--- src/rtl/axis_pkg.sv ---
// Shared types and constants for the AXI-stream 1-to-4 demultiplexer.
package axis_pkg;

  localparam int AXIS_NPORTS = 4;
  localparam int AXIS_SEL_W  = $clog2(AXIS_NPORTS);
  localparam int AXIS_DATA_W = 16;

  typedef logic [AXIS_SEL_W-1:0] axis_sel_t;

  typedef enum logic {
    IDLE,
    BUSY
  } axis_demux_state_e;

  // Beat as held in the output stage at the default data width.
  typedef struct packed {
    logic [AXIS_DATA_W-1:0] data;
    logic                   last;
    axis_sel_t              dst;
  } axis_beat_t;

endpackage

--- src/rtl/axis_skid_buffer.sv ---
// One-entry skid buffer behind a registered output stage; the upstream ready
// is itself a register, so no combinational path runs from out_ready to in_ready.
module axis_skid_buffer #(
  parameter int W = 8
) (
  input  logic         clk,
  input  logic         rst,
  input  logic [W-1:0] in_payload,
  input  logic         in_valid,
  output logic         in_ready,
  output logic [W-1:0] out_payload,
  output logic         out_valid,
  input  logic         out_ready
);

  logic [W-1:0] skid_q;
  logic         skid_full;
  logic         skid_full_next;
  logic         accept;
  logic         drain;
  logic         load_out;

  // NOTE: every signal written here gets a value on every path, so no latch is inferred.
  always_comb begin
    accept         = in_valid && in_ready;
    drain          = out_valid && out_ready;
    load_out       = !out_valid || drain;
    skid_full_next = skid_full ? !drain : (accept && !load_out);
  end

  // NOTE: state registers use non-blocking assignments so every flop samples pre-edge values.
  always_ff @(posedge clk or posedge rst) begin
    if (rst) begin
      out_payload <= '0;
      out_valid   <= 1'b0;
      skid_q      <= '0;
      skid_full   <= 1'b0;
      in_ready    <= 1'b0;
    end else begin
      if (skid_full) begin
        // in_ready is low while the skid is full, so only the drain can happen.
        if (drain) begin
          out_payload <= skid_q;
          skid_full   <= 1'b0;
        end
      end else if (accept) begin
        if (load_out) begin
          out_payload <= in_payload;
          out_valid   <= 1'b1;
        end else begin
          skid_q    <= in_payload;
          skid_full <= 1'b1;
        end
      end else if (drain) begin
        out_valid <= 1'b0;
      end
      in_ready <= !skid_full_next;
    end
  end

endmodule

--- src/rtl/axis_demux_1to4.sv ---
// AXI-stream 1-to-4 demultiplexer with registered output and skid buffer.
// Define AXIS_DEMUX_PKT_EN for last ports and packet-locked routing; otherwise sel routes every beat.
module axis_demux_1to4
  import axis_pkg::*;
#(
  parameter int WIDTH = AXIS_DATA_W,
  parameter int depth = AXIS_SEL_W
) (
  input  logic             clk,
  input  logic             rst,
  input  logic [depth-1:0] sel,
  input  logic [WIDTH-1:0] data,
  input  logic             valid,
`ifdef AXIS_DEMUX_PKT_EN
  input  logic             last,
`endif
  output logic             ready,
  output logic [WIDTH-1:0] data_0,
  output logic [WIDTH-1:0] data_1,
  output logic [WIDTH-1:0] data_2,
  output logic [WIDTH-1:0] data_3,
  output logic             valid_0,
  output logic             valid_1,
  output logic             valid_2,
  output logic             valid_3,
`ifdef AXIS_DEMUX_PKT_EN
  output logic             last_0,
  output logic             last_1,
  output logic             last_2,
  output logic             last_3,
`endif
  input  logic             ready_0,
  input  logic             ready_1,
  input  logic             ready_2,
  input  logic             ready_3
);

  typedef struct packed {
    logic [WIDTH-1:0] data;
`ifdef AXIS_DEMUX_PKT_EN
    logic             last;
`endif
    axis_sel_t        dst;
  } beat_t;

  beat_t                  in_beat;
  beat_t                  out_beat;
  logic                   out_valid;
  logic                   out_ready;
  logic                   accept;
  axis_sel_t              sel_i;
  axis_sel_t              beat_dst;
  logic [AXIS_NPORTS-1:0] ready_vec;
  logic [AXIS_NPORTS-1:0] valid_vec;

  assign sel_i  = sel;
  assign accept = valid && ready;

`ifdef AXIS_DEMUX_PKT_EN
  axis_demux_state_e state, state_next;
  axis_sel_t         dst_lock, dst_lock_next;

  always_ff @(posedge clk or posedge rst) begin
    if (rst) begin
      state    <= IDLE;
      dst_lock <= '0;
    end else begin
      state    <= state_next;
      dst_lock <= dst_lock_next;
    end
  end

  // The first beat of a packet routes on sel directly and captures it for the rest.
  always_comb begin
    state_next    = state;
    dst_lock_next = dst_lock;
    beat_dst      = sel_i;
    case (state)
      IDLE: begin
        if (accept) begin
          dst_lock_next = sel_i;
          if (!last) state_next = BUSY;
        end
      end
      BUSY: begin
        beat_dst = dst_lock;
        if (accept && last) state_next = IDLE;
      end
    endcase
  end
`else
  assign beat_dst = sel_i;
`endif

  always_comb begin
    in_beat      = '0;
    in_beat.data = data;
`ifdef AXIS_DEMUX_PKT_EN
    in_beat.last = last;
`endif
    in_beat.dst  = beat_dst;
  end

  axis_skid_buffer #(
    .W($bits(beat_t))
  ) u_skid (
    .clk        (clk),
    .rst        (rst),
    .in_payload (in_beat),
    .in_valid   (valid),
    .in_ready   (ready),
    .out_payload(out_beat),
    .out_valid  (out_valid),
    .out_ready  (out_ready)
  );

  // Only the ready of the port that owns the held beat can consume it.
  assign ready_vec = {ready_3, ready_2, ready_1, ready_0};
  assign out_ready = ready_vec[out_beat.dst];

  always_comb begin
    valid_vec = '0;
    if (out_valid) valid_vec[out_beat.dst] = 1'b1;
  end

  assign data_0  = out_beat.data;
  assign data_1  = out_beat.data;
  assign data_2  = out_beat.data;
  assign data_3  = out_beat.data;
  assign valid_0 = valid_vec[0];
  assign valid_1 = valid_vec[1];
  assign valid_2 = valid_vec[2];
  assign valid_3 = valid_vec[3];
`ifdef AXIS_DEMUX_PKT_EN
  assign last_0  = valid_vec[0] && out_beat.last;
  assign last_1  = valid_vec[1] && out_beat.last;
  assign last_2  = valid_vec[2] && out_beat.last;
  assign last_3  = valid_vec[3] && out_beat.last;
`endif

endmodule

--- config.mk ---
export PLATFORM = asap7
export DESIGN_NAME = axis_demux_1to4
export DESIGN_NICKNAME = d
export VERILOG_FILES = /design/src/rtl/axis_pkg.sv /design/src/rtl/axis_skid_buffer.sv /design/src/rtl/axis_demux_1to4.sv
export SDC_FILE = /design/constraint.sdc
export NUM_CORES = 1
export LEC_CHECK = 0
export BUFFER_PORTS_ARGS = -buffer_cell BUFx2_ASAP7_75t_R
export CORE_UTILIZATION = 50
export CORNER = TC
export DETAILED_ROUTE_END_ITERATION = 6
export HOLD_SLACK_MARGIN = 10.0
export PLACE_DENSITY_LB_ADDON = 0.12
export SYNTH_ARGS = -nofsm -noshare
export SYNTH_HDL_FRONTEND = slang
export SYNTH_SLANG_ARGS = --single-unit
--- constraint.sdc ---
# times in ps, capacitances in fF
create_clock -name clk -period 370 [get_ports clk]
set_clock_uncertainty 10 [all_clocks]
set_input_delay 0 -clock clk [delete_from_list [all_inputs] [get_ports clk]]
set_output_delay 0 -clock clk [all_outputs]
set_load 2 [all_outputs]
==> metrics.csv, run 1 <==
metric,value,unit
synthTopCellsByArea,"DFFASRHQNx1 (39%), BUFx2 (14%), AND2x2 (8.6%), OAI22x1 (6.6%), OA211x2 (6.2%)",
synth_compound_area_share,22.79,%
vias,2857,
cp-start-kind,register,
whs_path_depth,5,
yosys.area.top_type,DFFASRHQNx1,
drt_first_pass_iters,4,
final_util,65.32,%
clock_latency,53,ps
drv_cap,0,
drtIter0Drc,54,
worst_pin_slew,196.7,ps
placementRows,31,
hold_class,in -> reg,
timing.setup.tns,0,ps
cts_buffers,5,
start_util,52.20,%
syn_to_final_growth,25.14,%
power_frac_clock,6.1,%
post-cts-setup-buffer-count,0,
syn_inst,297,
fin_crit_sh,81.17,%
io_pins,94,
setup_viol,0,
crit_path_end_kind,register,
mostFrequentLayoutCells,"BUFx2 (163), INVx1 (43), DFFASRHQNx1 (39), TIEHIx1 (39), AND2x2 (37)",
antenna_cells,0,
routedWlPerCell,1.600,um
die_w,10.69,um
clkSlewWorstSetupHoldPaths,34,ps
layout.nets,452,
p_seq_share,31.4,%
powerDensity,18500,nW/um^2
yosys_warnings,1,
cts_root_buffer,BUFx2,
ys_ff_latch,39,
hpwl,533.4,um
p_total,874.1,uW
grt_pass1_wl,1239,um
port_buffers,93,
drive_above_1_share,55.40,%
r2r_setup_slack,70,ps
clockBufferDepth,2,
relSlewSlack,38.53,%
hold_end,u_skid.skid_full,
whs,15.55,ps
swShare,45.41,%
vias_per_cell,5.855,
coreArea,72.32,um^2
drc,0,
r2r-start,u_skid.out_payload[1],
critPathMaxFanout,18,
htreeDepth,2,
crit_arrival,334,ps
placed_area,42.14,um^2
grt_max_degree,40,
gp_congestion,0.5184,
pwr-share-comb,62.5,%
hold_buffers,64,
clkSinkCount,39,
synthDistinctLibCells,27,
dieArea,114.2,um^2
synth_fa_ha_area_share,0,%
syn-cell-area,37.75,um^2
worst_r2r_endpoint,u_skid.skid_q[14],
min-delay-start,valid,
critPathKind,reg -> reg,
m3WireLength,393,um
switching_power,396.9,uW
worstRegToRegCells,4,
intPower,477.2,uW
die_h,10.69,um
critical_path_required,404,ps
wl_m4,92,um
overflow,0,
synth-xor-area-share,0,%
cts_tree,done,
rsz0062_at_grt,no,
routed_wl,781,um
mostFrequentLayoutCell,BUFx2,
yosys.area_share.simple,15.03,%
ir_drop,5.288,mV
finish.instance_area,47.24,um^2
first_global_vias,2824,
cts_resized,0,
wl_m2,252,um
status,completed,
fmaxAchievable,3330,MHz
final_hold_viol_count,0,
antenna_left,0,
synth_comb_area_leader,buffers and inverters,
slew_violations,0,
power_leakage,33.38,nW
synth_top_area_share,39.17,%
grt_util_all_layers,8.611,%
avgSynthCellArea,0.1271,um^2
min_period,300.3,ps
yosysSeqAreaShare,39.17,%
## area by class of cell
class | instances | area [um^2]
inverter | 45 | 1.997
tap | 62 | 1.808
timing repair buffer | 166 | 12.23
multi-input combinational | 131 | 14.27
tie | 39 | 1.706
clock buffer | 6 | 0.4374
sequential | 39 | 14.78
fill | 423 | 25.08
## stage by stage
step                worst slack (ps)  instances
finish                         69.69        488
global route                   63.22        488
CTS                            72.37        488
detailed placement             77.00        418
global placement               84.49        418
floorplan                      103.2        335
## worst max-delay path, stage by stage, from the launching register on
cell         delay (ps)
DFFASRHQNx1         102
NAND2x1              19
OA211x2              41
OAI21x1              91
AOI21x1              23
## layer usage
layer	track usage (%)	part of all wire [%]
M6	0	0
M7	0	0
M4	3.318	12
M5	3.226	5.5
M3	18.44	50
M2	16.97	32
## how the worst max path moves through the flow
stage | slack (ps) | end | cells after the start | from
final | 70 | u_skid.skid_q[14] | 4 | u_skid.out_payload[1]
after global routing | 63 | u_skid.skid_q[14] | 4 | u_skid.out_payload[1]
after CTS | 72 | u_skid.skid_q[15] | 4 | u_skid.out_payload[1]
after detailed placement | 77 | u_skid.skid_q[7] | 4 | u_skid.out_payload[1]
after global placement | 84 | u_skid.skid_q[16] | 4 | u_skid.out_payload[1]
after floorplan | 103 | u_skid.skid_q[0] | 6 | u_skid.out_valid
## flip-flops by register name (all words and copies together), names as in the netlist
signal	flops
u_skid.out_payload	18
u_skid.skid_q	18
u_skid.in_ready	1
u_skid.out_valid	1
u_skid.skid_full	1
## cell usage after synthesis (all sizes together)
cell type   n
NOR2        2
OR3        18
AOI211      1
OA211      20
INV        45
AND4        1
AO21        1
TIEHI       1
AOI22       2
AO22        3
AOI21      18
BUF        81
NAND2       3
OAI22      17
OAI21       1
OR2         1
AOI221      1
AND3        2
OA31        1
OA21        2
AND2       37
DFFASRHQN  39
## cells by family after synthesis
logic type | Yosys count
buffers and inverters | 126
AO/OA/AOI/OAI | 67
AND/OR/NAND/NOR | 64
flip-flops | 39
other | 1
## power by group through the flow
stage	logic, mW	clock network (mW)	registers (mW)
after CTS	0.550	0.0544	0.274
final	0.547	0.0536	0.274
after global routing	0.573	0.0577	0.278
after global placement	0.525	0	0.278
after detailed placement	0.531	0	0.280
after floorplan	0.514	0	0.266
Power figures use the tool's default switching activity.
==> run 2, diff against run 1 <==
CORE_UTILIZATION = 47   (was 50)
clock period = 262 ps   (was 370 ps; I/O delays follow)
==> metrics.csv, run 2 (synthesis gave the netlist of run 1 again) <==
metric,value,unit,change
status,completed,,
p_total,1.318,mW,+51%
setup_viol,0,,unchanged
grt_max_degree,40,,unchanged
die_h,10.96,um,+2.6%
whs,14.32,ps,-1.229 ps
slew_violations,0,,unchanged
mostFrequentLayoutCells,"BUFx2 (162), INVx1 (43), DFFASRHQNx1 (39), TIEHIx1 (39), AND2x2 (37)",,
drive_above_1_share,56.92,%,+1.5 points
antenna_left,0,,unchanged
die_w,10.96,um,+2.6%
placed_area,43.51,um^2,+3.3%
grt_util_all_layers,7.800,%,-0.81 points
crit_path_end,u_skid.skid_q[10],,
layout.nets,465,,+2.9%
vias,2911,,+1.9%
critical_path_required,288,ps,-116 ps
drc,0,,unchanged
slowest_stage,DFFASRHQNx1,,
startpoint,u_skid.out_payload[1],,
clkSlewWorstSetupHoldPaths,36,ps,+3 ps
drtIter0Drc,40,,-26%
cts_root_buffer,BUFx2,,
powerDensity,26790,nW/um^2,+45%
hpwl,542.5,um,+1.7%
routed_wl,764,um,-2.2%
reg_top3,"u_skid.out_payload x18, u_skid.skid_q x18",,
worstRegToRegCells,6,,+2
drt_first_pass_iters,2,,-2
crit_family,compound AO/OA/AOI/OAI gates,,
power_leakage,36.29,nW,+8.7%
critPathMaxFanout,9,,-9
cts_tree,done,,
crit_top_cell,OA211x2,,
worst_pin_slew,121.1,ps,-75.58 ps
cp.depth,6,,+2
cts_buffers,5,,unchanged
rsz0062_at_grt,no,,
final_hold_viol_count,0,,unchanged
worst_r2r_endpoint,u_skid.skid_q[10],,
final_util,63.90,%,-1.4 points
critPathKind,reg -> reg,,
whs_path_depth,6,,+1
htreeDepth,2,,unchanged
clock_latency,54,ps,about the same
vias_per_cell,5.764,,-1.5%
clockBufferDepth,2,,unchanged
path_buf_inv,2,,+2
crit_path_end_kind,register,,
overflow,0,,unchanged
antenna_cells,0,,unchanged
fmaxAchievable,3966,MHz,+19%
dieArea,120.1,um^2,+5.2%
routedWlPerCell,1.513,um,-5.5%
grt_pass1_wl,1226,um,-1.0%
min_period,252.2,ps,-48.15 ps
io_pins,94,,unchanged
drv_cap,0,,unchanged
start_util,49.03,%,-3.2 points
port_buffers,93,,unchanged
hold_class,in -> reg,,
r2r-start,u_skid.out_payload[1],,
syn_to_final_growth,30.32,%,
clkSinkCount,39,,unchanged
r2r_setup_slack,10,ps,-60 ps
setup_ws,9.833,ps,-59.85 ps
crit_arrival,278,ps,-56 ps
ir_drop,8.131,mV,+54%
placementRows,32,,+3.2%
relSlewSlack,62.15,%,+24 points
crit_chain,"BUFx3, NAND2x2, OA211x2, BUFx4f, OA211x2, AOI21x1",,
pre_cts_slack,0.3366,ps,-76.67 ps
coreArea,76.98,um^2,+6.5%
cpPeakStageDelay,66,ps,-35 ps
mostFrequentLayoutCell,BUFx2,,
fin_crit_sh,96.25,%,+15 points
gp_congestion,0.5190,,+0.12%
finish.instance_area,49.19,um^2,+4.1%
cp-start-kind,register,,
first_global_vias,2734,,-3.2%
## run 2: cell count changes in the layout (fill, tap and decap cells not counted)
| cell | before | now |
|---|---|---|
| BUFx3 | 9 | 15 |
| BUFx10 | 0 | 1 |
| BUFx2 | 163 | 162 |
| BUFx6f | 0 | 6 |
| BUFx4f | 0 | 1 |
| BUFx8 | 0 | 1 |
| INVx3 | 0 | 1 |
## run 2: stage by stage
stage          setup TNS (ps)  instances
6_report                    0        505
5_1_grt                     0        505
4_1_cts                     0        505
3_5_place_dp                0        431
3_3_place_gp                0        431
2_1_floorplan          -70.81        335
## run 2: per-layer routing
metal	vias to the layer above	global-route usage, %	wire length [um]
M1	1145	-	-
M2	1533	15.71	268
M3	188	16.26	372
M4	45	3.423	89
M5	0	2.657	33
M6	0	0	0
M7	-	0	0
## run 2: worst min-delay path by stage
stage	from	endpoint	slack [ps]
6_report	ready_2	u_skid.out_payload[0]	14
5_1_grt	ready_2	u_skid.out_payload[0]	14
4_1_cts	ready_2	u_skid.out_payload[0]	12
3_5_place_dp	data[4]	u_skid.skid_q[6]	34
3_3_place_gp	data[10]	u_skid.skid_q[12]	34
2_1_floorplan	sel[1]	u_skid.skid_q[1]	15
## run 2: power by group
| part | total, mW | switching (mW) | internal (mW) |
|---|---|---|---|
| logic | 0.836 | 0.448 | 0.389 |
| registers | 0.373 | 0.0660 | 0.307 |
| clock network | 0.108 | 0.0587 | 0.0497 |
## run 2: what timing repair did
| item | CTS | global route |
|---|---|---|
| hold endpoints to repair | 77 | 0 |
| setup buffers | 2 | 0 |
| endpoints found under the setup margin | 14 | 1 |
| hold buffers | 64 | 0 |
| resized for setup | 0 | 1 |
## run 2: layout make-up
class	instances	area [um^2]
sequential	39	14.78
clock buffer	7	0.7436
tap	64	1.866
fill	451	27.79
clock inverter	1	0.07290
inverter	45	1.997
tie	39	1.706
timing repair buffer	179	13.75
multi-input combinational	131	14.27
## run 2: tightest hold or removal path, cell delays in order
cell and delay, ps:
BUFx2 15, INVx1 8, OA21x2 24, AOI22x1 11
BUFx2 19, AO21x1 20
